File: src/rtl/logicn_filt_brick.sv
// logicn_filt_brick: mode-selectable N-input gate with a registered, glitch-filtered output
module logicn_filt_brick #(
    parameter int   N_IN     = 2,
    parameter int   FILT_CYC = 4,
    parameter logic RST_VAL  = 1'b1
) (
    input  logic            clk,
    input  logic            rst,
    input  logic            CELV,
    input  logic            CELG,
    input  logic            SUB,
    input  logic            en,
    input  logic [1:0]      mode,
    input  logic [N_IN-1:0] i,
    output logic            o,
    output logic            chg,
    output logic            busy
);
    localparam int            CW   = $clog2(FILT_CYC + 1);
    localparam logic [CW-1:0] LAST = CW'(FILT_CYC - 1);
    logic [CW-1:0] cnt;
    logic          raw;
    logic          unused_pwr;
    assign unused_pwr = ^{CELV, CELG, SUB};
    // gate function: mode 0 NAND, 1 AND, 2 NOR, 3 OR
    always_comb begin
        raw = mode[1] ? (mode[0] ? |i : ~|i) : (mode[0] ? &i : ~&i);
    end
    // o only follows raw after FILT_CYC consecutive differing samples; en low freezes o and restarts the count
    always_ff @(posedge clk or posedge rst) begin
        if (rst) begin
            o   <= RST_VAL;
            cnt <= '0;
            chg <= 1'b0;
        end else if (!en || raw == o) begin
            cnt <= '0;
            chg <= 1'b0;
        end else if (cnt == LAST) begin
            o   <= raw;
            cnt <= '0;
            chg <= 1'b1;
        end else begin
            cnt <= cnt + CW'(1);
            chg <= 1'b0;
        end
    end
    assign busy = (cnt != '0);
endmodule
File: config.mk
export PLATFORM = ihp-sg13g2
export DESIGN_NAME = logicn_filt_brick
export DESIGN_NICKNAME = d
export VERILOG_FILES = /design/src/rtl/logicn_filt_brick.sv
export SDC_FILE = /design/constraint.sdc
export NUM_CORES = 1
export LEC_CHECK = 0
export ABC_CLOCK_PERIOD_IN_PS = 1650
export CORE_AREA = 24 24 87 90
export CTS_CLUSTER_DIAMETER = 200
export DETAILED_ROUTE_END_ITERATION = 8
export DIE_AREA = 0 0 111 114
export DONT_BUFFER_PORTS = 1
export SLEW_MARGIN = 20
export SYNTH_ARGS = -nofsm -noshare
export SYNTH_HDL_FRONTEND = slang
export SYNTH_SLANG_ARGS = --single-unit
File: constraint.sdc
create_clock -name clk -period 1.65 [get_ports clk]
set_input_delay 0.33 -clock clk [delete_from_list [all_inputs] [get_ports clk]]
set_output_delay 0.33 -clock clk [all_outputs]
set_load 0.005 [all_outputs]
---- Word level (Yosys, flattened, before mapping) ----
Cells that the tools add are included.
word-level totals
  memories kept ........................... 0
  ROM bits ................................ 0
  RAM bits ................................ 0
  output and inout port bits .............. 3
  bits in registers ....................... 5
  bits in latches ......................... 0
operators by class
  bitwise logic cells ..................... 1
  equality and inequality tests ........... 2
  $lt $le $gt $ge ......................... 0
  $mul .................................... 0
  shift operators ......................... 0
  reductions and logical operators ........ 8
  muxes and demuxes ....................... 7
  add/sub/neg operators ................... 1
  div/mod/pow operators ................... 0
operator list
  operator                                                               count
  3-bit 2-to-1 mux                                                       2
  1-bit 2-to-1 mux                                                       5
  2-bit AND reduction                                                    2
  3-bit by 1-bit adder with 3-bit output, second input constant          1
  3-bit by 2-bit equality test with 1-bit output, second input constant  1
  1-bit zero test                                                        3
  3-bit nonzero test                                                     1
  2-bit OR reduction                                                     1
  1-bit equality test                                                    1
  1-bit logical OR                                                       1
  1-bit NOT                                                              1

---- Logic depth before layout (Yosys ltp) ----
  depth in word-level cells ............... 8
  mapped depth ............................ 4
  gate-level depth less buffers ........... 4

---- Least setup slack after synthesis ----
OpenSTA, ideal clock, no wires.
  path kind ............................... input to register
  start ................................... input mode[1]
  end ..................................... register cnt[2]
  buffers on the path ..................... 0
  library setup time ...................... 137 ps
  setup slack ............................. 766 ps
  data arrival time ....................... 747 ps
  stages on the path ...................... 4
  path through ............................ o21ai_1 -> nand2_2 -> xnor2_1 -> nor4_2
on the way
  word-level cells in the longest chain between the ends .. 4
RTL lines
  element                 RTL line  source
  start: declaration      13        input logic [1:0] mode,
  1-bit 2-to-1 mux        27        raw = mode[1] ? (mode[0] ? |i : ~|i) : (mode[0] ? &i : ~&i);
  1-bit equality test     35        end else if (!en || raw == o) begin
  1-bit logical OR        35
  3-bit 2-to-1 mux        35
  end signal: assignment  43        cnt <= cnt + CW'(1);
  end: declaration        21        logic [CW-1:0] cnt;
Every way passes these cells.
A chain may end at the register's enable or synchronous reset.

---- Final worst setup path ----
  start ................................... register cnt[0]
  end ..................................... output busy
on the way
  word-level cells in the longest chain between the ends .. 1
RTL lines
  element             RTL line  source
  3-bit nonzero test  47        assign busy = (cnt != '0);
  end: declaration    17        output logic busy
Every way passes these cells.

==> impl_results.md <==
- Status: finished clean
- Critical path, cell by cell: or3_1
- Top Family by Delay on Critical Path: flip-flops
- RSZ-0062 raised after global routing: false
- ANT cells: 0
- VDD IR max: approximately 1 mV
- Clock Latency Late Sink: 140 ps
- Number of library cell types mapped by synthesis: 14
- Peak Freq: around 1.2 GHz
- Share of layout cells above drive strength 1: roughly a fifth
- Clock Pin Slew Worst Setup and Hold Paths: 30 ps
- Sequential share of power: a little over three fifths
- Seq/Total Area, Yosys: a little over half
- TritonCTS clock tree: done
- MaxCap Viol Count: 0
- Final HPWL DP: 682 µm
- Flops & latches, synth: 5
- Gate power share: between 10% and 20%
- Final Setup Violations: 0
- Total I/O pin count: 13
- Number of port buffers: 0
- Crit path time final: 847 ps
- Tap Cells: 0
- Most numerous cell in the Yosys netlist: dfrbpq_1
- Post-Synthesis Net Count: 35
- Synth Flop Type: dfrbpq_1
- Worst r2r path cells: 3
- Largest net degree at the start of global routing: 6
- Reg2reg setup slack: between 900 and 1000 ps
- Final nets: 40
- Critical path startpoint category: flop
- Sw Pwr: 75.7 µW
- Relative slew slack: between 90 and 100%
- Die footprint: between 10000 and 15000 µm²
- Endpoints failing hold: 0
- Worst R2R Start: o
- Net Sw Frac: a little under a quarter
- Hold WC Path Type: reg -> reg
- Crit path buffers/inverters: 0
- Post-CTS Hold Fix Bufs: 0
- Fin Clk Skew: 2.03 ps
- Global Route Usage Sum: 1.06%
- Core area: about 3800 µm²
- CTS H-tree lvls: 1
- Routed Antenna Nets: 0
- Buffer count from post-CTS setup fixing: 0
- Endpoint class of the critical path: output pin
- Post_cts resized: 0
- Worst Path Required: 1320 ps
- PnR worst setup slack: about 800 ps
- Clock Sinks: 5
- P per Cell Area: 690 nW/µm²
- Max FO, Critical Path: 4
- Layout area overhead: 7.20%
- Synth Instances: 25
- CP startpoint: cnt[0]
- Final estimated routing congestion in global placement: 0.475
- Post-synth top area share: a little over half
- Post-Place Worst Slack: approximately 710 ps
- Worst-Margin Slew: 199 ps
- Max-fanout violation count: 0
- CTS Buffer Depth: 2
- DR DRC count: 0
- Synth top area cells: dfrbpq_1 54%, xnor2_1 9.6%, inv_1 4.8%, nor4_2 4.8%, o21ai_1 4.0%
- Cell-internal power: between 200 and 300 µW
- Worst EP arrival: between 500 and 600 ps
- Initial drt markers: 11
- Critical path type: reg -> out
- Initial Util: a little under an eighth
- Period utilization: around 51%
- Vias in the first global route: roughly 180
- Die extent in x: between 100 and 150 µm
- Crit-path max cell delay: about 200 ps
- Critical-path top delay cell: dfrbpq_1
- Leak Pwr: 206 nW
- Mapped cell area: around 450 µm²
- Clock power share: 20.1%
- Total iterations of the first detailed-routing run: 2
- RR Endpoint: cnt[2]
- Root Driver: buf_2
- First-pass GRT wire length: around 1.2 mm
- Via count: 153
- Pins Over Slew Limit: 0
- Post-route setup TNS: 0 ps
- Setup crit end: busy
- Row count: 16
- Antenna violations before repair: 0
- Yosys warning count: 1
- Total Wirelength: 786 µm
- Levels on crit path: 1
- Die boundary height: ~110 µm
- Most frequent cells after synthesis: 5 x dfrbpq_1, 4 x inv_1, 3 x xnor2_1
- Drt via density: between 5 and 6
- Post-synth top area cell: dfrbpq_1
- Grt total ovfl: 0
- Fill cell count: between 200 and 300
- Cts bufs inserted: 3
- Mapped Avg Cell Area: around 18 µm²
- Wire length per cell: 27.1 µm
through the flow:
| step | instances | area (µm²) | power (mW) | hold slack [ps] | utilization, % |
|---|---|---|---|---|---|
| after floorplan | 25 | 454 | 0.258 | 271 | - |
| after global placement | 25 | 454 | 0.271 | 295 | 11.9 |
| after detailed placement | 25 | 454 | 0.274 | 297 | 11.9 |
| after CTS | 29 | 486 | 0.340 | 307 | 12.8 |
| after global routing | 29 | 486 | 0.358 | 313 | 12.8 |
| final | 29 | 486 | 0.336 | 305 | 12.8 |
logic make-up after synthesis:
kind of cell / Yosys count / share of synthesized area (%)
AOI/OAI and AO/OA: 2 / 4.00
xor gates and xnor gates: 4 / 12.8
buffers and inverters: 4 / 4.80
DFF: 5 / 54.0
and+or+nand+nor: 10 / 24.4
worst reg2reg max path, stage delays in order (launching register included):
cell and delay [ps]:
dfrbpq_1 210, xor2_1 130, xnor2_1 160, nor4_2 100
metal layers:
metal	vias to the layer above	GRT usage, %	wire (µm)	share of wire (%)
Metal2	62	2.51	379	48
Metal3	0	1.82	407	52
Metal5	-	0	0	0
Metal1	91	-	-	-
Metal4	0	0	0	0
power groups by stage:
| stage | Clock [mW] | Sequential, mW | Combinational (mW) |
|---|---|---|---|
| 2_1_floorplan | 0 | 0.209 | 0.0490 |
| 3_3_place_gp | 0 | 0.213 | 0.0578 |
| 6_report | 0.0674 | 0.212 | 0.0567 |
| 3_5_place_dp | 0 | 0.215 | 0.0590 |
| 5_1_grt | 0.0784 | 0.214 | 0.0656 |
| 4_1_cts | 0.0684 | 0.213 | 0.0592 |
cell usage in the layout, fill, tap and decap left out:
master    synthesis  layout
and2_1            1       1
buf_2             0       3
dfrbpq_1          5       5
inv_1             4       5
nand2_1           2       2
nand2_2           1       1
nand3_1           1       1
nor2_1            1       1
nor3_1            1       1
nor3_2            1       1
nor4_2            1       1
o21ai_1           2       2
or3_1             1       1
xnor2_1           3       3
xor2_1            1       1
worst min-delay path by stage:
stage               cells past startpoint  slack [ps]    from      to
detailed placement                      2         300  cnt[2]  cnt[2]
CTS                                     2         310  cnt[2]  cnt[2]
floorplan                               1         270  cnt[0]  cnt[0]
finish                                  2         310  cnt[2]  cnt[2]
global placement                        2         300  cnt[2]  cnt[2]
global route                            2         310      en     chg
flip-flops by register name, indices dropped and copies added (netlist names):
| name | count |
|---|---|
| cnt | 3 |
| chg | 1 |
| o | 1 |
area by class of cell:
class / count / area [µm²] / share of cell area (%)
clock buffer: 3 / 27.2 / 5.60
clock inverter: 1 / 5.44 / 1.12
inverter: 4 / 21.8 / 4.48
multi-input combinational: 16 / 187 / 38.4
sequential: 5 / 245 / 50.4
Power figures use the tool's default switching activity.
